This design was run with modified .lib files in place of the original ASAP7 PDK's. Gate delays, capacitances and power were changed (see the excerpt below), so these are not the results of the original ASAP7. The PDK's .lef, .gds and wire RC files are unchanged.

`src/rtl/axil_periph_bridge.sv`:
```
// AXI4-Lite 1-to-N address decoder: routes each master transaction to one slave window
// with a local offset address, and answers DECERR itself for unmapped addresses.
module axil_periph_bridge #(
    parameter int                    ADDR_WIDTH      = 32,
    parameter int                    DATA_WIDTH      = 32,
    parameter int                    STRB_WIDTH      = DATA_WIDTH / 8,
    parameter int                    NUM_SLAVES      = 4,
    parameter int                    SLAVE_ADDR_BITS = 12,
    parameter logic [ADDR_WIDTH-1:0] BASE_ADDR       = 32'h1000_0000
) (
    input  logic                             clk,
    input  logic                             rst,
    // master write address / data / response
    input  logic [ADDR_WIDTH-1:0]            s_awaddr,
    input  logic [2:0]                       s_awprot,
    input  logic                             s_awvalid,
    output logic                             s_awready,
    input  logic [DATA_WIDTH-1:0]            s_wdata,
    input  logic [STRB_WIDTH-1:0]            s_wstrb,
    input  logic                             s_wvalid,
    output logic                             s_wready,
    output logic [1:0]                       s_bresp,
    output logic                             s_bvalid,
    input  logic                             s_bready,
    // master read address / data
    input  logic [ADDR_WIDTH-1:0]            s_araddr,
    input  logic [2:0]                       s_arprot,
    input  logic                             s_arvalid,
    output logic                             s_arready,
    output logic [DATA_WIDTH-1:0]            s_rdata,
    output logic [1:0]                       s_rresp,
    output logic                             s_rvalid,
    input  logic                             s_rready,
    // slave write side
    output logic [SLAVE_ADDR_BITS-1:0]       m_awaddr,
    output logic [2:0]                       m_awprot,
    output logic [DATA_WIDTH-1:0]            m_wdata,
    output logic [STRB_WIDTH-1:0]            m_wstrb,
    output logic [NUM_SLAVES-1:0]            m_awvalid,
    input  logic [NUM_SLAVES-1:0]            m_awready,
    output logic [NUM_SLAVES-1:0]            m_wvalid,
    input  logic [NUM_SLAVES-1:0]            m_wready,
    input  logic [NUM_SLAVES-1:0]            m_bvalid,
    output logic [NUM_SLAVES-1:0]            m_bready,
    input  logic [2*NUM_SLAVES-1:0]          m_bresp,
    // slave read side
    output logic [SLAVE_ADDR_BITS-1:0]       m_araddr,
    output logic [2:0]                       m_arprot,
    output logic [NUM_SLAVES-1:0]            m_arvalid,
    input  logic [NUM_SLAVES-1:0]            m_arready,
    input  logic [NUM_SLAVES-1:0]            m_rvalid,
    output logic [NUM_SLAVES-1:0]            m_rready,
    input  logic [DATA_WIDTH*NUM_SLAVES-1:0] m_rdata,
    input  logic [2*NUM_SLAVES-1:0]          m_rresp
);

    localparam int SEL_W = (NUM_SLAVES > 1) ? $clog2(NUM_SLAVES) : 1;
    localparam int WIN_W = ADDR_WIDTH - SLAVE_ADDR_BITS;
    localparam logic [WIN_W-1:0] BASE_PAGE = BASE_ADDR[ADDR_WIDTH-1:SLAVE_ADDR_BITS];
    localparam logic [WIN_W-1:0] NUM_WIN   = WIN_W'(NUM_SLAVES);
    localparam logic [1:0]       RESP_DECERR = 2'b11;

    typedef enum logic [1:0] {W_IDLE, W_FWD, W_RESP, W_ERR} w_state_t;
    typedef enum logic [1:0] {R_IDLE, R_FWD, R_RESP, R_ERR} r_state_t;

    typedef struct packed {
        logic             hit;
        logic [SEL_W-1:0] sel;
    } dec_t;

    // Base is window-aligned, so only the page number above the offset bits matters.
    function automatic dec_t decode(input logic [WIN_W-1:0] page);
        dec_t             d;
        logic [WIN_W-1:0] idx;
        idx   = page - BASE_PAGE;
        d.hit = (page >= BASE_PAGE) && (idx < NUM_WIN);
        d.sel = idx[SEL_W-1:0];
        return d;
    endfunction

    function automatic logic [NUM_SLAVES-1:0] onehot(input logic [SEL_W-1:0] sel);
        logic [NUM_SLAVES-1:0] v;
        v = '0;
        for (int i = 0; i < NUM_SLAVES; i++) v[i] = (i[SEL_W-1:0] == sel);
        return v;
    endfunction

    // ---------------------------------------------------------------- write path
    w_state_t               r_wstate, w_wstate_nxt;
    logic                   r_aw_captured, r_w_captured;
    logic [ADDR_WIDTH-1:0]  r_awaddr;
    logic [2:0]             r_awprot;
    logic [DATA_WIDTH-1:0]  r_wdata;
    logic [STRB_WIDTH-1:0]  r_wstrb;
    logic [NUM_SLAVES-1:0]  r_m_awvalid, r_m_wvalid;
    dec_t                   w_wdec;
    logic [NUM_SLAVES-1:0]  w_wsel_oh;
    logic                   w_aw_pend, w_w_pend;
    logic                   w_sel_bvalid;
    logic [1:0]             w_sel_bresp;

    assign w_wdec    = decode(r_awaddr[ADDR_WIDTH-1:SLAVE_ADDR_BITS]);
    assign w_wsel_oh = onehot(w_wdec.sel);
    assign w_aw_pend = |(r_m_awvalid & ~m_awready);
    assign w_w_pend  = |(r_m_wvalid & ~m_wready);

    always_comb begin
        w_sel_bvalid = 1'b0;
        w_sel_bresp  = 2'b00;
        for (int i = 0; i < NUM_SLAVES; i++) begin
            if (i[SEL_W-1:0] == w_wdec.sel) begin
                w_sel_bvalid = m_bvalid[i];
                w_sel_bresp  = m_bresp[2*i +: 2];
            end
        end
    end

    // NOTE: asynchronous reset sits in the sensitivity list; state uses non-blocking assignments only.
    always_ff @(posedge clk or posedge rst) begin
        if (rst) r_wstate <= W_IDLE;
        else     r_wstate <= w_wstate_nxt;
    end

    // NOTE: every output of this block gets a default first so no path can infer a latch.
    always_comb begin
        w_wstate_nxt = r_wstate;
        s_awready    = 1'b0;
        s_wready     = 1'b0;
        s_bvalid     = 1'b0;
        s_bresp      = 2'b00;
        m_bready     = '0;
        case (r_wstate)
            W_IDLE: begin
                s_awready = !r_aw_captured;
                s_wready  = !r_w_captured;
                if (r_aw_captured && r_w_captured)
                    w_wstate_nxt = w_wdec.hit ? W_FWD : W_ERR;
            end
            W_FWD: begin
                if (!w_aw_pend && !w_w_pend) w_wstate_nxt = W_RESP;
            end
            W_RESP: begin
                s_bvalid = w_sel_bvalid;
                s_bresp  = w_sel_bresp;
                m_bready = s_bready ? w_wsel_oh : '0;
                if (w_sel_bvalid && s_bready) w_wstate_nxt = W_IDLE;
            end
            W_ERR: begin
                s_bvalid = 1'b1;
                s_bresp  = RESP_DECERR;
                if (s_bready) w_wstate_nxt = W_IDLE;
            end
            default: w_wstate_nxt = W_IDLE;
        endcase
    end

    always_ff @(posedge clk or posedge rst) begin
        if (rst) begin
            r_aw_captured <= 1'b0;
            r_w_captured  <= 1'b0;
            r_awaddr      <= '0;
            r_awprot      <= '0;
            r_wdata       <= '0;
            r_wstrb       <= '0;
            r_m_awvalid   <= '0;
            r_m_wvalid    <= '0;
        end else begin
            if (s_awvalid && s_awready) begin
                r_aw_captured <= 1'b1;
                r_awaddr      <= s_awaddr;
                r_awprot      <= s_awprot;
            end
            if (s_wvalid && s_wready) begin
                r_w_captured <= 1'b1;
                r_wdata      <= s_wdata;
                r_wstrb      <= s_wstrb;
            end
            if (r_wstate == W_IDLE && w_wstate_nxt != W_IDLE) begin
                r_aw_captured <= 1'b0;
                r_w_captured  <= 1'b0;
            end
            // Each slave strobe drops independently on its own ready.
            if (r_wstate == W_IDLE && w_wstate_nxt == W_FWD) begin
                r_m_awvalid <= w_wsel_oh;
                r_m_wvalid  <= w_wsel_oh;
            end else begin
                r_m_awvalid <= r_m_awvalid & ~m_awready;
                r_m_wvalid  <= r_m_wvalid & ~m_wready;
            end
        end
    end

    assign m_awaddr  = r_awaddr[SLAVE_ADDR_BITS-1:0];
    assign m_awprot  = r_awprot;
    assign m_wdata   = r_wdata;
    assign m_wstrb   = r_wstrb;
    assign m_awvalid = r_m_awvalid;
    assign m_wvalid  = r_m_wvalid;

    // ----------------------------------------------------------------- read path
    r_state_t               r_rstate, w_rstate_nxt;
    logic [ADDR_WIDTH-1:0]  r_araddr;
    logic [2:0]             r_arprot;
    logic [NUM_SLAVES-1:0]  r_m_arvalid;
    dec_t                   w_ar_in_dec, w_rdec;
    logic [NUM_SLAVES-1:0]  w_rsel_oh;
    logic                   w_sel_rvalid;
    logic [DATA_WIDTH-1:0]  w_sel_rdata;
    logic [1:0]             w_sel_rresp;

    // Incoming address is decoded at capture so the slave sees arvalid the very next cycle.
    assign w_ar_in_dec = decode(s_araddr[ADDR_WIDTH-1:SLAVE_ADDR_BITS]);
    assign w_rdec      = decode(r_araddr[ADDR_WIDTH-1:SLAVE_ADDR_BITS]);
    assign w_rsel_oh   = onehot(w_rdec.sel);

    always_comb begin
        w_sel_rvalid = 1'b0;
        w_sel_rdata  = '0;
        w_sel_rresp  = 2'b00;
        for (int i = 0; i < NUM_SLAVES; i++) begin
            if (i[SEL_W-1:0] == w_rdec.sel) begin
                w_sel_rvalid = m_rvalid[i];
                w_sel_rdata  = m_rdata[DATA_WIDTH*i +: DATA_WIDTH];
                w_sel_rresp  = m_rresp[2*i +: 2];
            end
        end
    end

    always_ff @(posedge clk or posedge rst) begin
        if (rst) r_rstate <= R_IDLE;
        else     r_rstate <= w_rstate_nxt;
    end

    always_comb begin
        w_rstate_nxt = r_rstate;
        s_arready    = 1'b0;
        s_rvalid     = 1'b0;
        s_rdata      = '0;
        s_rresp      = 2'b00;
        m_rready     = '0;
        case (r_rstate)
            R_IDLE: begin
                s_arready = 1'b1;
                if (s_arvalid) w_rstate_nxt = w_ar_in_dec.hit ? R_FWD : R_ERR;
            end
            R_FWD: begin
                if (|(r_m_arvalid & m_arready)) w_rstate_nxt = R_RESP;
            end
            R_RESP: begin
                s_rvalid = w_sel_rvalid;
                s_rdata  = w_sel_rdata;
                s_rresp  = w_sel_rresp;
                m_rready = s_rready ? w_rsel_oh : '0;
                if (w_sel_rvalid && s_rready) w_rstate_nxt = R_IDLE;
            end
            R_ERR: begin
                s_rvalid = 1'b1;
                s_rresp  = RESP_DECERR;
                if (s_rready) w_rstate_nxt = R_IDLE;
            end
            default: w_rstate_nxt = R_IDLE;
        endcase
    end

    always_ff @(posedge clk or posedge rst) begin
        if (rst) begin
            r_araddr    <= '0;
            r_arprot    <= '0;
            r_m_arvalid <= '0;
        end else if (s_arvalid && s_arready) begin
            r_araddr    <= s_araddr;
            r_arprot    <= s_arprot;
            r_m_arvalid <= w_ar_in_dec.hit ? onehot(w_ar_in_dec.sel) : '0;
        end else begin
            r_m_arvalid <= r_m_arvalid & ~m_arready;
        end
    end

    assign m_araddr  = r_araddr[SLAVE_ADDR_BITS-1:0];
    assign m_arprot  = r_arprot;
    assign m_arvalid = r_m_arvalid;

endmodule
```
`config.mk`:
```
export PLATFORM = asap7
export DESIGN_NAME = axil_periph_bridge
export DESIGN_NICKNAME = d
export VERILOG_FILES = /design/src/rtl/axil_periph_bridge.sv
export SDC_FILE = /design/constraint.sdc
export NUM_CORES = 1
export LEC_CHECK = 0
export BUFFER_PORTS_ARGS = -buffer_cell BUFx2_ASAP7_75t_R
export CAP_MARGIN = 20
export CORE_UTILIZATION = 53
export CORNER = TC
export CTS_BUF_LIST = BUFx8_ASAP7_75t_R
export DETAILED_ROUTE_END_ITERATION = 10
export PLACE_DENSITY = 0.9
export SLEW_MARGIN = 5
export SYNTH_ARGS = -nofsm -noshare
export SYNTH_HDL_FRONTEND = slang
export SYNTH_SLANG_ARGS = --single-unit
export TC_NLDM_LIB_FILES = /design/modified/asap7sc7p5t_AO_RVT_TT_nldm_211120.lib /design/modified/asap7sc7p5t_INVBUF_RVT_TT_nldm_220122.lib /design/modified/asap7sc7p5t_OA_RVT_TT_nldm_211120.lib /design/modified/asap7sc7p5t_SIMPLE_RVT_TT_nldm_211120.lib /design/modified/asap7sc7p5t_SEQ_RVT_TT_nldm_220123.lib
```
`constraint.sdc`:
```
# times in ps, capacitances in fF
create_clock -name clk -period 590 [get_ports clk]
set_input_delay 88.5 -clock clk [delete_from_list [all_inputs] [get_ports clk]]
set_output_delay 88.5 -clock clk [all_outputs]
set_load 2 [all_outputs]
```
`asap7_excerpts/config.mk`:
```
# Excerpt of asap7/config.mk
# The design's config.mk overrides what is set with ?=.
export DONT_USE_CELLS          = *x1p*_ASAP7* *xp*_ASAP7*
export DONT_USE_CELLS          += SDF* ICG*
export PLACE_DENSITY ?= 0.60
export MIN_ROUTING_LAYER       ?= M2
export MIN_CLK_ROUTING_LAYER   ?= M4
export MAX_ROUTING_LAYER       ?= M7
```
`asap7_excerpts/tech.lef`:
```
# Excerpt of asap7/lef/asap7_tech_1x_201209.lef
LAYER M1
  TYPE ROUTING ;
  DIRECTION VERTICAL ;
  PITCH 0.036 ;
  WIDTH 0.018 ;
END M1
LAYER M2
  TYPE ROUTING ;
  DIRECTION HORIZONTAL ;
  WIDTH 0.018 ;
  PITCH 0.045 0.036 ;
END M2
LAYER M3
  TYPE ROUTING ;
  DIRECTION VERTICAL ;
  PITCH 0.036 ;
  WIDTH 0.018 ;
END M3
LAYER M4
  TYPE ROUTING ;
  DIRECTION HORIZONTAL ;
  PITCH 0.048 ;
  WIDTH 0.024 ;
END M4
LAYER M5
  TYPE ROUTING ;
  DIRECTION VERTICAL ;
  PITCH 0.048 ;
  WIDTH 0.024 ;
END M5
LAYER M6
  TYPE ROUTING ;
  DIRECTION HORIZONTAL ;
  PITCH 0.064 ;
  WIDTH 0.032 ;
END M6
LAYER M7
  TYPE ROUTING ;
  DIRECTION VERTICAL ;
  PITCH 0.064 ;
  WIDTH 0.032 ;
  TYPE ROUTING ;
  DIRECTION VERTICAL ;
END M7
# Excerpt of asap7/lef/asap7sc7p5t_28_R_1x_220121a.lef
SITE asap7sc7p5t
  CLASS CORE ;
  SIZE 0.054 BY 0.270 ;
END asap7sc7p5t
```
`asap7_excerpts/setRC.tcl`:
```
# Excerpt of asap7/setRC.tcl
# kohm/um and fF/um, for estimates until the routed wires are extracted.
set_layer_rc -layer M2 -resistance 4.62311E-02 -capacitance 1.84542E-01
set_layer_rc -layer M3 -resistance 3.63251E-02 -capacitance 1.53955E-01
set_layer_rc -layer M4 -resistance 2.03083E-02 -capacitance 1.89434E-01
set_layer_rc -layer M5 -resistance 1.93005E-02 -capacitance 1.71593E-01
set_layer_rc -layer M6 -resistance 1.18619E-02 -capacitance 1.76146E-01
set_layer_rc -layer M7 -resistance 1.25311E-02 -capacitance 1.47030E-01
set_wire_rc -signal -resistance 3.23151E-02 -capacitance 1.73323E-01
set_wire_rc -clock -resistance 5.13971E-02 -capacitance 1.44549E-01
```
`asap7_excerpts/modified/cells.lib`:
```
/* modified .lib: these are not the original PDK's values */
/* An excerpt, not the whole library; the values are the modified ones that the flow read. It holds,
   for a selection of cell families, the type with the most total area after synthesis (run 1). Some
   cells of the worst setup path after synthesis (run 1) are included. Some of that path's arcs have
   their delay table, with only the index points near the path's slews and loads. Of an arc's
   conditions, only those that set its delay on the path are kept. Further tables are examples, with
   their first few index points only. Units and nominal conditions, the same in each file, are given
   once. Other cells, attributes and tables are omitted. */
/* /design/modified/asap7sc7p5t_AO_RVT_TT_nldm_211120.lib (modified) */
library (asap7sc7p5t_AO_RVT_TT_nldm_211120) {
  delay_model : table_lookup;
  capacitive_load_unit (1,ff);
  leakage_power_unit : "1pW";
  time_unit : "1ps";
  voltage_unit : "1V";
  nom_voltage : 0.7;
  lu_table_template (delay_template_7x7_x1) {
    variable_1 : input_net_transition;
    variable_2 : total_output_net_capacitance;
  }
  power_lut_template (power_template_7x7_x1) {
    variable_1 : input_transition_time;
    variable_2 : total_output_net_capacitance;
  }
  cell (AO21x1_ASAP7_75t_R) {
    area : 0.08748;
    leakage_power () {
      value : 148.026;
    }
    pin (Y) {
      direction : output;
      function : "(A1 * A2) + (B)";
      timing () {
        related_pin : "B";
        timing_sense : positive_unate;
        timing_type : combinational;
        when : "(!A1 * A2)";
        cell_fall (delay_template_7x7_x1) {
          index_1 ("5, 10");
          index_2 ("0.72, 1.44");
          values ( \
            "19.7695, 22.6681", \
            "20.9555, 23.8544" \
          );
        }
      }
      internal_power () {
        related_pin : "B";
        when : "(!A1 * !A2)";
        rise_power (power_template_7x7_x1) {
          index_1 ("5, 10, 20");
          index_2 ("0.72, 1.44");
          values ( \
            "0.103093, 0.107229", \
            "0.0988502, 0.102752", \
            "0.0946927, 0.0979809" \
          );
        }
      }
    }
    pin (A1) {
      direction : input;
      capacitance : 0.611627;
    }
    pin (A2) {
      direction : input;
      capacitance : 0.627022;
    }
    pin (B) {
      direction : input;
      capacitance : 0.627811;
    }
  }
}
/* /design/modified/asap7sc7p5t_INVBUF_RVT_TT_nldm_220122.lib (modified) */
library (asap7sc7p5t_INVBUF_RVT_TT_nldm_211120) {
  lu_table_template (delay_template_7x7_x1) {
    variable_1 : input_net_transition;
    variable_2 : total_output_net_capacitance;
  }
  cell (BUFx6f_ASAP7_75t_R) {
    area : 0.1458;
    leakage_power () {
      value : 388.808;
    }
    pin (Y) {
      direction : output;
      function : "A";
      timing () {
        related_pin : "A";
        timing_sense : positive_unate;
        timing_type : combinational;
        cell_fall (delay_template_7x7_x1) {
          index_1 ("10, 20, 40");
          index_2 ("2.88, 5.76, 11.52");
          values ( \
            "18.9238, 21.3317, 25.3629", \
            "22.7486, 25.1224, 29.154", \
            "29.1829, 31.6745, 35.8461" \
          );
        }
      }
    }
    pin (A) {
      direction : input;
      capacitance : 1.41939;
    }
  }
  cell (INVx1_ASAP7_75t_R) {
    area : 0.04374;
    leakage_power () {
      value : 54.2283;
    }
    pin (Y) {
      direction : output;
      function : "!A";
      timing () {
        related_pin : "A";
        timing_sense : negative_unate;
        timing_type : combinational;
        cell_rise (delay_template_7x7_x1) {
          index_1 ("5, 10");
          index_2 ("0.72, 1.44, 2.88");
          values ( \
            "6.63086, 9.4476, 14.9525", \
            "8.35139, 11.1513, 16.6204" \
          );
        }
      }
    }
    pin (A) {
      direction : input;
      capacitance : 0.564134;
    }
  }
}
/* /design/modified/asap7sc7p5t_OA_RVT_TT_nldm_211120.lib (modified) */
library (asap7sc7p5t_OA_RVT_TT_nldm_211120) {
  lu_table_template (delay_template_7x7_x1) {
    variable_1 : input_net_transition;
    variable_2 : total_output_net_capacitance;
  }
  power_lut_template (power_template_7x7_x1) {
    variable_1 : input_transition_time;
    variable_2 : total_output_net_capacitance;
  }
  cell (OA211x2_ASAP7_75t_R) {
    area : 0.11664;
    pin (Y) {
      direction : output;
      function : "(A1 * B * C) + (A2 * B * C)";
      timing () {
        related_pin : "B";
        timing_sense : positive_unate;
        timing_type : combinational;
        when : "(A1 * A2 * C)";
        cell_fall (delay_template_7x7_x1) {
          index_1 ("5, 10");
          index_2 ("1.44, 2.88");
          values ( \
            "23.1594, 25.8054", \
            "24.3114, 26.9795" \
          );
        }
      }
    }
    pin (A1) {
      direction : input;
      capacitance : 0.449045;
    }
    pin (A2) {
      direction : input;
      capacitance : 0.475555;
    }
    pin (B) {
      direction : input;
      capacitance : 0.362307;
    }
    pin (C) {
      direction : input;
      capacitance : 0.372098;
    }
  }
  cell (OA21x2_ASAP7_75t_R) {
    area : 0.10206;
    leakage_power () {
      value : 222.278;
    }
    pin (Y) {
      direction : output;
      function : "(A1 * B) + (A2 * B)";
      internal_power () {
        related_pin : "B";
        when : "(!A1 * A2)";
        rise_power (power_template_7x7_x1) {
          index_1 ("5, 10, 20");
          index_2 ("1.44, 2.88");
          values ( \
            "0.152752, 0.160134", \
            "0.149496, 0.156655", \
            "0.145816, 0.14913" \
          );
        }
      }
    }
    pin (A1) {
      direction : input;
      capacitance : 0.510309;
    }
    pin (A2) {
      direction : input;
      capacitance : 0.5381;
    }
    pin (B) {
      direction : input;
      capacitance : 0.526842;
    }
  }
}
/* /design/modified/asap7sc7p5t_SIMPLE_RVT_TT_nldm_211120.lib (modified) */
library (asap7sc7p5t_SIMPLE_RVT_TT_nldm_211120) {
  lu_table_template (delay_template_7x7_x1) {
    variable_1 : input_net_transition;
    variable_2 : total_output_net_capacitance;
  }
  cell (AND2x2_ASAP7_75t_R) {
    area : 0.08748;
    leakage_power () {
      value : 220.185;
    }
    pin (Y) {
      direction : output;
      function : "(A * B)";
      timing () {
        related_pin : "A";
        timing_sense : positive_unate;
        timing_type : combinational;
        cell_fall (delay_template_7x7_x1) {
          index_1 ("10, 20");
          index_2 ("1.44, 2.88, 5.76");
          values ( \
            "17.38, 19.963, 24.1562", \
            "20.3357, 22.8252, 27.0468" \
          );
        }
      }
    }
    pin (A) {
      direction : input;
      capacitance : 0.468826;
    }
    pin (B) {
      direction : input;
      capacitance : 0.510532;
    }
  }
  cell (NAND2x1_ASAP7_75t_R) {
    area : 0.08748;
    leakage_power () {
      value : 123.168;
    }
    pin (Y) {
      direction : output;
      function : "(!A) + (!B)";
      timing () {
        related_pin : "A";
        timing_sense : negative_unate;
        timing_type : combinational;
        cell_rise (delay_template_7x7_x1) {
          index_1 ("5, 10");
          index_2 ("0.72, 1.44, 2.88");
          values ( \
            "5.91495, 7.60454, 10.9", \
            "6.89272, 8.63778, 11.9222" \
          );
        }
      }
    }
    pin (A) {
      direction : input;
      capacitance : 0.960478;
    }
    pin (B) {
      direction : input;
      capacitance : 0.960621;
    }
  }
  cell (NOR2x1_ASAP7_75t_R) {
    area : 0.08748;
    leakage_power () {
      value : 115.709;
    }
    pin (Y) {
      direction : output;
      function : "(!A * !B)";
      timing () {
        related_pin : "A";
        timing_sense : negative_unate;
        timing_type : combinational;
        cell_rise (delay_template_7x7_x1) {
          index_1 ("5, 10, 20");
          index_2 ("0.72, 1.44, 2.88");
          values ( \
            "6.55228, 8.53302, 12.4351", \
            "7.6138, 9.61018, 13.5326", \
            "9.2992, 11.5207, 15.4641" \
          );
        }
      }
    }
    pin (A) {
      direction : input;
      capacitance : 0.781061;
    }
    pin (B) {
      direction : input;
      capacitance : 0.7934;
    }
  }
  cell (OR2x2_ASAP7_75t_R) {
    area : 0.08748;
    leakage_power () {
      value : 117.145;
    }
    pin (Y) {
      direction : output;
      function : "(A) + (B)";
      timing () {
        related_pin : "B";
        timing_sense : positive_unate;
        timing_type : combinational;
        cell_fall (delay_template_7x7_x1) {
          index_1 ("5, 10");
          index_2 ("1.44, 2.88, 5.76");
          values ( \
            "12.9619, 14.9227, 18.1554", \
            "13.7363, 15.6878, 18.9336" \
          );
        }
      }
    }
    pin (A) {
      direction : input;
      capacitance : 0.496583;
    }
    pin (B) {
      direction : input;
      capacitance : 0.510349;
    }
  }
  cell (TIEHIx1_ASAP7_75t_R) {
    area : 0.04374;
    leakage_power () {
      value : 0.745308;
    }
    pin (H) {
      direction : output;
      function : "1";
    }
  }
}
/* /design/modified/asap7sc7p5t_SEQ_RVT_TT_nldm_220123.lib (modified) */
library (asap7sc7p5t_SEQ_RVT_TT_nldm_220123) {
  lu_table_template (delay_template_7x7) {
    variable_1 : input_net_transition;
    variable_2 : total_output_net_capacitance;
  }
  power_lut_template (passive_power_template_7x1) {
    variable_1 : input_transition_time;
  }
  cell (DFFASRHQNx1_ASAP7_75t_R) {
    area : 0.37908;
    leakage_power () {
      value : 288.555;
    }
    pin (QN) {
      direction : output;
      function : "IQN";
      timing () {
        related_pin : "CLK";
        timing_sense : non_unate;
        timing_type : rising_edge;
        cell_fall (delay_template_7x7) {
          index_1 ("5, 10, 20");
          index_2 ("1.44, 2.88");
          values ( \
            "44.1811, 51.0842", \
            "45.492, 52.3985", \
            "48.0448, 54.9527" \
          );
        }
      }
    }
    pin (CLK) {
      direction : input;
      capacitance : 0.518447;
      internal_power () {
        when : "(!D * !RESETN * !SETN * !QN)";
        rise_power (passive_power_template_7x1) {
          index_1 ("5, 10");
          values ( \
            "0.170889, 0.169029" \
          );
        }
      }
    }
    pin (D) {
      direction : input;
      capacitance : 0.62908;
    }
    pin (RESETN) {
      direction : input;
      capacitance : 0.828565;
    }
    pin (SETN) {
      direction : input;
      capacitance : 1.20898;
    }
    ff (IQN,IQNN) {
      clear : "!SETN";
      clocked_on : "CLK";
      next_state : "!D";
      preset : "!RESETN";
    }
  }
}
```
The following results are with the modified .lib, not the original.
# The excerpt's cells in the synthesized netlist (run 1)
[synth_cell_usage]
columns = ["cell_type", "count", "area_um2"]
rows = [
  ["DFFASRHQNx1", 106, 40.182],
  ["AO21x1", 132, 11.547],
  ["OA21x2", 95, 9.696],
  ["AND2x2", 78, 6.823],
  ["BUFx6f", 36, 5.249],
  ["OR2x2", 50, 4.374],
  ["INVx1", 97, 4.243],
  ["OA211x2", 35, 4.082],
  ["NAND2x1", 31, 2.712],
  ["NOR2x1", 10, 0.875],
  ["TIEHIx1", 1, 0.044],
  ["other types (19)", 136, 12.568],
  ["total", 807, 102.395],
]

# Cell delays on the worst setup path before layout (run 1)
# OpenSTA, ideal clock, no wires.
[synth_launch]
path_type = "register to output"
launch_clk_at_ps = 0.0
[synth_arcs]
columns = ["cell_type", "arc", "edges", "in_slew_ps", "load_fF", "arc_delay_ps"]
rows = [
  ["DFFASRHQNx1", "CLK -> QN", "rise -> fall", 0.0, 2.50, 48.0],
  ["BUFx6f", "A -> Y", "fall -> fall", 26.9, 8.94, 29.6],
  ["BUFx6f", "A -> Y", "fall -> fall", 16.3, 4.56, 22.7],
  ["AND2x2", "A -> Y", "fall -> fall", 10.7, 0.63, 16.1],
  ["AO21x1", "B -> Y", "fall -> fall", 5.9, 0.51, 19.1],
  ["OR2x2", "B -> Y", "fall -> fall", 8.2, 0.36, 12.0],
  ["OA211x2", "B -> Y", "fall -> fall", 4.4, 1.42, 23.0],
  ["BUFx6f", "A -> Y", "fall -> fall", 10.2, 2.00, 18.3],
]
[synth_path_end]
arrival_time_ps = 188.9
required_time_ps = 501.5
path_slack_ps = 312.6

The following results are with the modified .lib, not the original.
==> out/metrics.cfg, run 1 <==
[timing]
drv_slew = 0
final.setup_skew_ps = 5.49
max-slew-margin-rel_pct = 16.2
period_needed_ps = 465
final-setup-viol-count = 0
hold_violations = 0
finalCritPeriodShare_pct = 78.8
layout_setup_ws_ps = 125
worstMarginPinSlew_ps = 268
setup_tns_ps = 0
max_freq_mhz = 2150
rsz0062_at_grt = false

[detailed_routing]
wl_m2_um = 845
drc_errors = 0
first_iter_violations = 255
avgRoutedWirePerCell_um = 2.14
drt-pass1-iter-count = 4
wl_mm = 2.85
vias = 8890
avgViaCountPerCell = 6.67
wl_m3_mm = 1.21
wl_m4_um = 544
ant_nets = 0

[critical_path]
critPathArrivalTime_ps = 376
cp_max_fo = 40
end_kind = output pin
slowest_delay_ps = 104
slowest_stage = INVx1
crit_path_frequent_cell = INVx1
crit_required_ps = 501
critical_path.cell_chain = BUFx3, INVx1, AND2x2, AO221x1, INVx1, BUFx2
startpoint_type = flop
critPathKind = reg -> out

[clock_network]
numClockSinks = 106
htree_levels = 3
postCtsSetupRepairBufs = 0
tritoncts = built
clkTransAtPathRegs_ps = 25
clk_path_buf_depth = 2
cts_resized = 0
ctsHoldBuffers = 0
clockRootBuffer = BUFx8
cts_buffers = 9
insertion_delay_ps = 65

[finish]
final_net_count = 1503
syn2layout_area_growth_pct = 29.8
fillers = 967
diodes = 0
drive_gt1_share_pct = 56.1

[pwr]
p_per_area_nw_per_um2 = 9540
p_leak_nw = 109
peakVddDrop_uv = 3130

[logic_synthesis]
syn_inst = 807
ys.warnings.count = 1
netlist_area_um2 = 102
avgSynthCellArea_um2 = 0.127
ys_ff_latch = 106
yosysTopAreaCell = DFFASRHQNx1
synth_top_area_share_pct = 39.2
ys_seq_area_share_pct = 39.2
synth.distinct_cells = 30
yosys-top-cells-area = DFFASRHQNx1, AO21x1, OA21x2

[floorplan]
dieArea_um2 = 253
ios = 404
core-area_um2 = 190
rows = 51
die_x_um = 15.9
start_util_pct = 53.8
die-height_um = 15.9

[min_path]
hp-class = in -> reg

[placed_design]
dp_hpwl_mm = 2.29
gp_congestion = 0.612
post-place-ws_ps = 189
portBuffers = 403

[grt]
grt_max_degree = 74
grt_pass1_wl_mm = 4.27
grt_pass1_vias = 8319
overflow = 0
grt_use_total_pct = 13.3

[run]
maxCapViolCount = 0

[run_status]
outcome = complete, no violations

synth_stat cells:
cell type,count
AND2x2,78
AND3x1,12
AND4x1,10
AND5x1,3
AO21x1,132
AO221x1,5
AO222x2,1
AO22x1,2
AOI21x1,5
BUFx2,61
BUFx3,9
BUFx4f,2
BUFx6f,36
DFFASRHQNx1,106
INVx1,97
INVx2,1
NAND2x1,31
NAND3x1,2
NOR2x1,10
NOR3x1,1
OA211x2,35
OA21x2,95
OA22x2,2
OA31x2,1
OAI21x1,1
OR2x2,50
OR3x1,10
OR4x1,3
OR5x1,5
TIEHIx1,1
power by group:
| part | switching [W] | internal (W) | leakage, nW | total, W |
|---|---|---|---|---|
| Combinational | 0.000419 | 0.000440 | 85.9 | 0.000859 |
| Clock | 0.0000893 | 0.0000530 | 3.26 | 0.000142 |
| Sequential | 0.0000456 | 0.000221 | 19.4 | 0.000267 |
| Total | 0.000554 | 0.000714 | 109 | 0.00127 |
metrics by stage:
step / area [um2] / utilization, % / hold slack (ps) / cells / total power (W)
3_5_place_dp: 130 / 68.4 / 44.9 / 1317 / 0.00113
5_1_grt: 133 / 69.8 / 38.0 / 1333 / 0.00132
2_1_floorplan: 107 / - / 43.7 / 912 / 0.00106
4_1_cts: 133 / 69.8 / 39.4 / 1333 / 0.00127
6_report: 133 / 69.8 / 40.6 / 1333 / 0.00127
3_3_place_gp: 129 / 67.8 / 44.6 / 1313 / 0.00111
layer usage:
metal	vias to the layer above	share of wire, %	GRT usage [%]
M1	3356	-	-
M2	4477	30	27.6
M3	819	43	24.1
M4	238	19	8.37
M5	0	8.5	5.97
M6	0	0	0
M7	-	0	0
placed cells by master, fill, tap and decap left out, types with 10 or more instances in the layout:
master       count
DFFASRHQNx1    106
OA211x2         35
AND4x1          10
AND3x1          12
INVx1           97
NOR2x1          10
NAND2x1         31
OA21x2          95
TIEHIx1        106
OR2x2           50
OR3x1           10
AND2x2          78
BUFx2          403
AO21x1         132
cell type report:
class,instances,area (um2),area share [%]
clock inverter,7,1.24,0.932
sequential,106,40.2,30.2
multi-input combinational,494,47.2,35.5
tap,102,2.97,2.24
timing repair buffer,411,30.8,23.2
inverter,98,4.33,3.26
tie,106,4.64,3.49
clock buffer,9,1.57,1.18
registers in the layout, summed over array words and instances (netlist names):
register       flops
r_w_captured       1
m_awprot           3
r_rstate           2
m_wvalid           4
r_aw_captured      1
m_arvalid          4
m_arprot           3
m_awvalid          4
r_wstate           2
r_araddr          14
r_awaddr          32
m_wstrb            4
m_wdata           32
worst paths after layout:
| check | slack, ps | endpoint | startpoint | depth (start not counted) |
|---|---|---|---|---|
| max in group asynchronous | 421 | m_wdata[24]$_DFFE_PP0P_ | rst | 4 |
| setup / recovery | 125 | s_rvalid | r_araddr[12]$_DFFE_PP0P_ | 6 |
| setup reg to reg | 287 | r_rstate[1]$_DFFE_PP0P_ | r_araddr[12]$_DFFE_PP0P_ | 5 |
| hold / removal | 41 | r_awaddr[18]$_DFFE_PP0P_ | s_awaddr[18] | 2 |
| min in group asynchronous | 44 | r_awaddr[6]$_DFFE_PP0P_ | rst | 2 |
| hold reg to reg | 45 | m_arvalid[1]$_DFF_PP0_ | m_arvalid[1]$_DFF_PP0_ | 2 |
critical path, delay by kind of cell (launching register included):
kind | cells | cell delay (ps)
AO/OA/AOI/OAI | 1 | 30
buffers and inverters | 4 | 188
AND/OR/NAND/NOR | 1 | 46
flip-flops | 1 | 44
cells by family after synthesis:
logic type,synth area share [%]
other cells,0.0427
flops,39.2
compound gates,27.1
buf+inv,14.7
simple gates,19.0
No activity file was read; power rests on OpenSTA's default activity.
==> run 2: changes to the inputs <==
Settings changed: ABC_AREA set to 1, CORE_UTILIZATION 53 to 48, PLACE_DENSITY 0.9 to 0.84.
Clock period 590 ps to 460 ps, I/O delays scaled along.
The following results are with the modified .lib, not the original.
==> run 2 against run 1 <==
Effect of this change:
- wire length down 3.4%
- die area grew 2.9%
- clock-buffer cell count is the same
- worst setup slack lost 36 ps
- first-iteration DRC count decreased by 47%
- clock skew hardly changed
- register-to-register slack worse by 110 ps
- total power is 11% higher
- cell area decreased by 2.1%
- critical path depth shrank 2
==> out/metrics.cfg, run 2 <==
[clock_network]
clockRootBuffer = BUFx8
numClockSinks = 106  ; unchanged
cts_buffers = 9  ; unchanged
clkTransAtPathRegs_ps = 24  ; about the same
insertion_delay_ps = 64  ; about the same
postCtsSetupRepairBufs = 0  ; unchanged
ctsHoldBuffers = 0  ; unchanged
htree_levels = 3  ; unchanged
cts_resized = 0  ; unchanged
tritoncts = built
clk_path_buf_depth = 2  ; unchanged

[logic_synthesis]
syn_inst = 724  ; -10%
synthArstFlopShare_pct = 100  ; unchanged
ys.warnings.count = 1  ; unchanged
avgSynthCellArea_um2 = 0.132  ; +4.3%
yosys-top-cells-area = DFFASRHQNx1, AO22x1, AND3x1
ys_ff_latch = 106  ; unchanged
yosysTopAreaCell = DFFASRHQNx1
ys_seq_area_share_pct = 41.9  ; +2.7 points
synth_common_cells = DFFASRHQNx1, INVx1, AND3x1
synth.distinct_cells = 31  ; +3.3%
synth_top_area_share_pct = 41.9  ; +2.7 points
synth_flop_cell = DFFASRHQNx1
netlist_area_um2 = 95.8  ; -6.4%

[grt]
grt_pass1_vias = 8034  ; -3.4%
overflow = 0  ; unchanged
grt_pass1_wl_mm = 4.15  ; -2.7%
grt_use_total_pct = 12.5  ; -0.80 points
grt_max_degree = 59  ; -20%

[timing]
final.setup_skew_ps = 5.53  ; +0.0403 ps
final-setup-viol-count = 0  ; unchanged
period_needed_ps = 371
finalCritPeriodShare_pct = 80.6
max_freq_mhz = 2700
layout_setup_ws_ps = 89.4  ; -35.6 ps
max-slew-margin-rel_pct = 39.8  ; +24 points
worstMarginPinSlew_ps = 193  ; -75.8 ps
hold_violations = 0  ; unchanged
rsz0062_at_grt = false
drv_slew = 0  ; unchanged
setup_tns_ps = 0  ; unchanged
hold_slack_ps = 21.9  ; -18.6 ps

[finish]
fillers = 1100  ; +14%
diodes = 0  ; unchanged
syn2layout_area_growth_pct = 35.8
final_net_count = 1457  ; -3.1%
final_common_cell = BUFx2
layout_common_cells = BUFx2, DFFASRHQNx1, TIEHIx1
multi_input_area_um2 = 44.1  ; -6.4%
final_area_um2 = 130  ; -2.1%
drive_gt1_share_pct = 44.2  ; -12 points
seq_area_um2 = 40.2  ; unchanged

[placed_design]
portBuffers = 403  ; unchanged
placed_area_um2 = 127  ; -2.5%
dp_hpwl_mm = 2.25  ; -1.5%
gp_congestion = 0.589  ; -3.8%
post-place-ws_ps = 159  ; -29.9 ps

[critical_path]
slowest_delay_ps = 76  ; -28 ps
critical_path.cell_chain = NOR2x1, AO22x1, OA21x2, BUFx2
slowest_stage = DFFASRHQNx1
cp_num_buf_inv = 1  ; -3
critPathArrivalTime_ps = 302  ; -75 ps
critPathKind = reg -> out
startpoint_type = flop
crit_family = flip-flops
crit_required_ps = 391  ; -110 ps
cp_max_fo = 35  ; -13%
end_kind = output pin

[detailed_routing]
avgViaCountPerCell = 6.51  ; -2.4%
drc_errors = 0  ; unchanged
ant_nets = 0  ; unchanged
wl_mm = 2.75  ; -3.4%
vias = 8394  ; -5.6%
first_iter_violations = 134  ; -47%
drt-pass1-iter-count = 4  ; unchanged
avgRoutedWirePerCell_um = 2.13  ; -0.15%

[floorplan]
die-height_um = 16.1  ; +1.4%
dieArea_um2 = 260  ; +2.9%
rows = 52  ; +2.0%
start_util_pct = 48.4  ; -5.4 points
core-area_um2 = 198  ; +4.0%
ios = 404  ; unchanged
die_x_um = 16.1  ; +1.4%

[pwr]
p_leak_nw = 101  ; -6.9%
power_w = 0.00141  ; +11%
p_per_area_nw_per_um2 = 10900  ; +14%
peakVddDrop_uv = 3170  ; +1.3%

[run]
maxCapViolCount = 0  ; unchanged

[run_status]
outcome = complete, no violations

[min_path]
hp-class = in -> reg

==> run 2: worst register-to-register path, stage by stage (launching register included) <==
cell	delay, ps
DFFASRHQNx1	60
NAND2x1	16
NOR2x1	39
NAND2x1	70
BUFx6f	59
AO21x1	27
==> run 2: report_power, final <==
part / switching (W) / internal (W) / leakage [nW]
Clock: 0.000118 / 0.0000700 / 3.45
Combinational: 0.000488 / 0.000400 / 79.7
Sequential: 0.0000700 / 0.000266 / 17.9
==> run 2: routing by layer <==
metal	part of all wire [%]	routed length (um)	vias to the layer above	track usage, %
M1	-	-	3180	-
M3	44	1220	741	23.7
M5	7.6	210	0	5.78
M2	30	820	4275	24.3
M4	18	498	198	8.07
M6	0	0	0	0
M7	0	0	-	0
==> run 2: worst paths after layout <==
| path | from | slack, ps | cells past startpoint | endpoint |
|---|---|---|---|---|
| max | r_araddr[12]$_DFFE_PP0P_ | 89 | 4 | s_rdata[30] |
| min | s_awaddr[27] | 22 | 2 | r_awaddr[27]$_DFFE_PP0P_ |
| max reg2reg | r_wstate[1]$_DFF_PP0_ | 176 | 5 | r_awaddr[29]$_DFFE_PP0P_ |
| min reg2reg | m_arvalid[2]$_DFF_PP0_ | 45 | 2 | m_arvalid[2]$_DFF_PP0_ |
| max in group asynchronous | rst | 281 | 3 | m_wvalid[2]$_DFF_PP0_ |
| min in group asynchronous | rst | 50 | 2 | m_wdata[14]$_DFFE_PP0P_ |
==> run 2: cells by family (layout without fill, tap and decap cells) <==
group / Yosys count / after routing / share of synthesized area, %
buffers and inverters: 177 / 533 / 12.0
DFF: 106 / 106 / 41.9
other: 1 / 106 / 0.0456
and+or+nand+nor: 226 / 226 / 21.6
AOI/OAI and AO/OA: 214 / 214 / 24.4
==> run 2: through the flow <==
stage / instances / util, %
floorplan: 829 / -
global placement: 1273 / 64.1
detailed placement: 1273 / 64.1
CTS: 1289 / 65.8
global route: 1289 / 65.8
finish: 1289 / 65.8
==> run 2: area by class of cell <==
type                       count  area share (%)
tie                          106            3.56
tap                          104            2.33
inverter                     111            3.97
clock inverter                 7            1.27
clock buffer                   9            1.21
timing repair buffer         406            22.9
sequential                   106            30.9
multi-input combinational    440            33.9
==> run 3: changes to the inputs <==
Settings changed: ABC_AREA 1 to 0, CORE_UTILIZATION 48 to 44, PLACE_DENSITY 0.84 to 0.8.
Clock period 460 ps to 330 ps, I/O delays scaled along.
The following results are with the modified .lib, not the original.
==> run 3 against run 2 <==
Effect of this change:
- die area up 14%
- non-clock buffer count is 32 higher
- via count grew 7.8%
- global-route usage down 1.3 points
- largest power group unchanged
- critical endpoint is now s_rdata[21]
- worst setup slack got worse by 86 ps
- clock skew decreased by 0.51 ps
==> out/metrics.cfg, run 3 (synthesis gave the netlist of run 1 again) <==
[run_status]
outcome = complete, no violations

[critical_path]
critPathKind = reg -> out
critical_path.cell_chain = INVx2, BUFx16f, AO21x1, OR2x2, OA211x2, BUFx2
critPathArrivalTime_ps = 277  ; -24 ps
end_kind = output pin
r2r-start = r_wstate[0]$_DFF_PP0_
startpoint_type = flop
worst_setup_path_endpoint = s_rdata[21]
cp_max_fo = 71  ; +100%
reg2reg_to = m_wdata[17]$_DFFE_PP0P_
r2r_cells = 4  ; -1
slowest_stage = DFFASRHQNx1
crit_required_ps = 281  ; -110 ps
ff2ff_setup_slack_ps = 107  ; -69 ps
slowest_delay_ps = 59  ; -17 ps
cp-startpoint = r_araddr[13]$_DFFE_PP0P_

[floorplan]
dieArea_um2 = 298  ; +14%
start_util_pct = 44.5  ; -4.0 points
die-height_um = 17.3  ; +7.0%
rows = 56  ; +7.7%
core-area_um2 = 230  ; +16%
die_x_um = 17.3  ; +7.0%
ios = 404  ; unchanged

[grt]
grt_pass1_vias = 8427  ; +4.9%
grt_use_total_pct = 11.2  ; -1.3 points
grt_pass1_wl_mm = 4.35  ; +4.8%
overflow = 0  ; unchanged
grt_max_degree = 74  ; +25%

[finish]
layout_common_cells = BUFx2, AO21x1, DFFASRHQNx1, TIEHIx1, INVx1
diodes = 0  ; unchanged
final_area_um2 = 136  ; +4.2%
drive_gt1_share_pct = 57.0  ; +13 points
syn2layout_area_growth_pct = 32.4
final_net_count = 1530  ; +5.0%
post-route-util_pct = 58.9  ; -6.9 points
final_common_cell = BUFx2
fin_cells = 1369  ; +6.2%

[clock_network]
tritoncts = built
clk_path_buf_depth = 2  ; unchanged
clockRootBuffer = BUFx8
numClockSinks = 106  ; unchanged
cts_buffers = 9  ; unchanged
clkTransAtPathRegs_ps = 26  ; about the same
htree_levels = 3  ; unchanged
insertion_delay_ps = 64  ; about the same

[detailed_routing]
avgRoutedWirePerCell_um = 2.10  ; -1.4%
vias = 9047  ; +7.8%
first_iter_violations = 178  ; +33%
drt-pass1-iter-count = 3  ; -1
drc_errors = 0  ; unchanged
wl_mm = 2.88  ; +4.7%
ant_nets = 0  ; unchanged
avgViaCountPerCell = 6.61  ; +1.5%

[min_path]
hp-class = in -> reg
min_from = s_wdata[19]

[timing]
drv_slew = 0  ; unchanged
max-slew-margin-rel_pct = 56.1  ; +16 points
rsz0062_at_grt = true
hold_violations = 0  ; unchanged
worstMarginPinSlew_ps = 141  ; -52.0 ps
final.setup_skew_ps = 5.02  ; -0.512 ps
max_freq_mhz = 3060
finalCritPeriodShare_pct = 99.0
final-setup-viol-count = 0  ; unchanged
hold_slack_ps = 1.50  ; -20.4 ps
period_needed_ps = 327

[run]
maxCapViolCount = 0  ; unchanged

[pwr]
peakVddDrop_uv = 5680  ; +79%
p_per_area_nw_per_um2 = 17000  ; +57%
p_leak_nw = 112  ; +11%
power_w = 0.00231  ; +63%

[placed_design]
portBuffers = 403  ; unchanged
placed_area_um2 = 130  ; +2.8%
dp_hpwl_mm = 2.25  ; -0.18%
dp.cells = 1331  ; +4.6%
gp_congestion = 0.587  ; -0.31%

==> run 3: critical path: cells and delay by family (launching register included) <==
family | cells | cell delay [ps]
simple gates | 1 | 12
compound gates | 2 | 55
flops | 1 | 59
buf+inv | 3 | 71
==> run 3: power by group <==
group	leakage (nW)	total [W]	internal [W]	switching, W
sequential	19.4	0.000477	0.000396	0.0000809
combinational	89.3	0.00159	0.000827	0.000761
clock	3.01	0.000243	0.0000964	0.000147
==> run 3: final cells by class <==
| type | count | area (um2) |
|---|---|---|
| Fill cell | 1223 | 94.7 |
| Inverter | 98 | 4.33 |
| Clock buffer | 10 | 1.75 |
| Clock inverter | 5 | 0.714 |
| Timing Repair Buffer | 438 | 33.5 |
| Sequential cell | 106 | 40.2 |
| Tap cell | 112 | 3.27 |
| Multi-Input combinational cell | 494 | 47.2 |
| Tie cell | 106 | 4.64 |
==> run 3: what timing repair did <==
action	4_1_cts	5_1_grt
pin swaps	0	5
setup endpoints to repair	1	19
resized for setup	2	24
cloned	0	1
hold buffers	0	20
endpoints found under the hold margin	0	20
setup buffers	0	2
==> run 3: worst min-delay path by stage <==
| stage | to | slack, ps | cells after the start |
|---|---|---|---|
| final | m_wdata[19]$_DFFE_PP0P_ | 1 | 2 |
| after global routing | m_arvalid[0]$_DFF_PP0_ | 0.2 | 3 |
| after CTS | m_wdata[10]$_DFFE_PP0P_ | 2 | 2 |
| after detailed placement | m_arvalid[3]$_DFF_PP0_ | 44 | 2 |
| after global placement | m_arvalid[0]$_DFF_PP0_ | 45 | 2 |
| after floorplan | m_arvalid[0]$_DFF_PP0_ | 44 | 2 |
==> run 3: metrics by stage <==
step | setup TNS [ps] | setup slack (ps)
after floorplan | 0 | 91.6
after detailed placement | 0 | 66.0
after CTS | 0 | 3.33
final | 0 | 3.18
after global routing | -30.4 | -5.36
after global placement | 0 | 64.5
==> run 3: metal layers <==
layer  share of wire [%]  track usage [%]  wire (um)  up-vias
M7                     0                0          0        -
M6                     0                0          0        4
M5                   6.7             4.83        192        4
M4                    16             5.88        460      197
M3                    44             20.8       1270      813
M2                    33             24.1        954     4620
M1                     -                -          -     3409
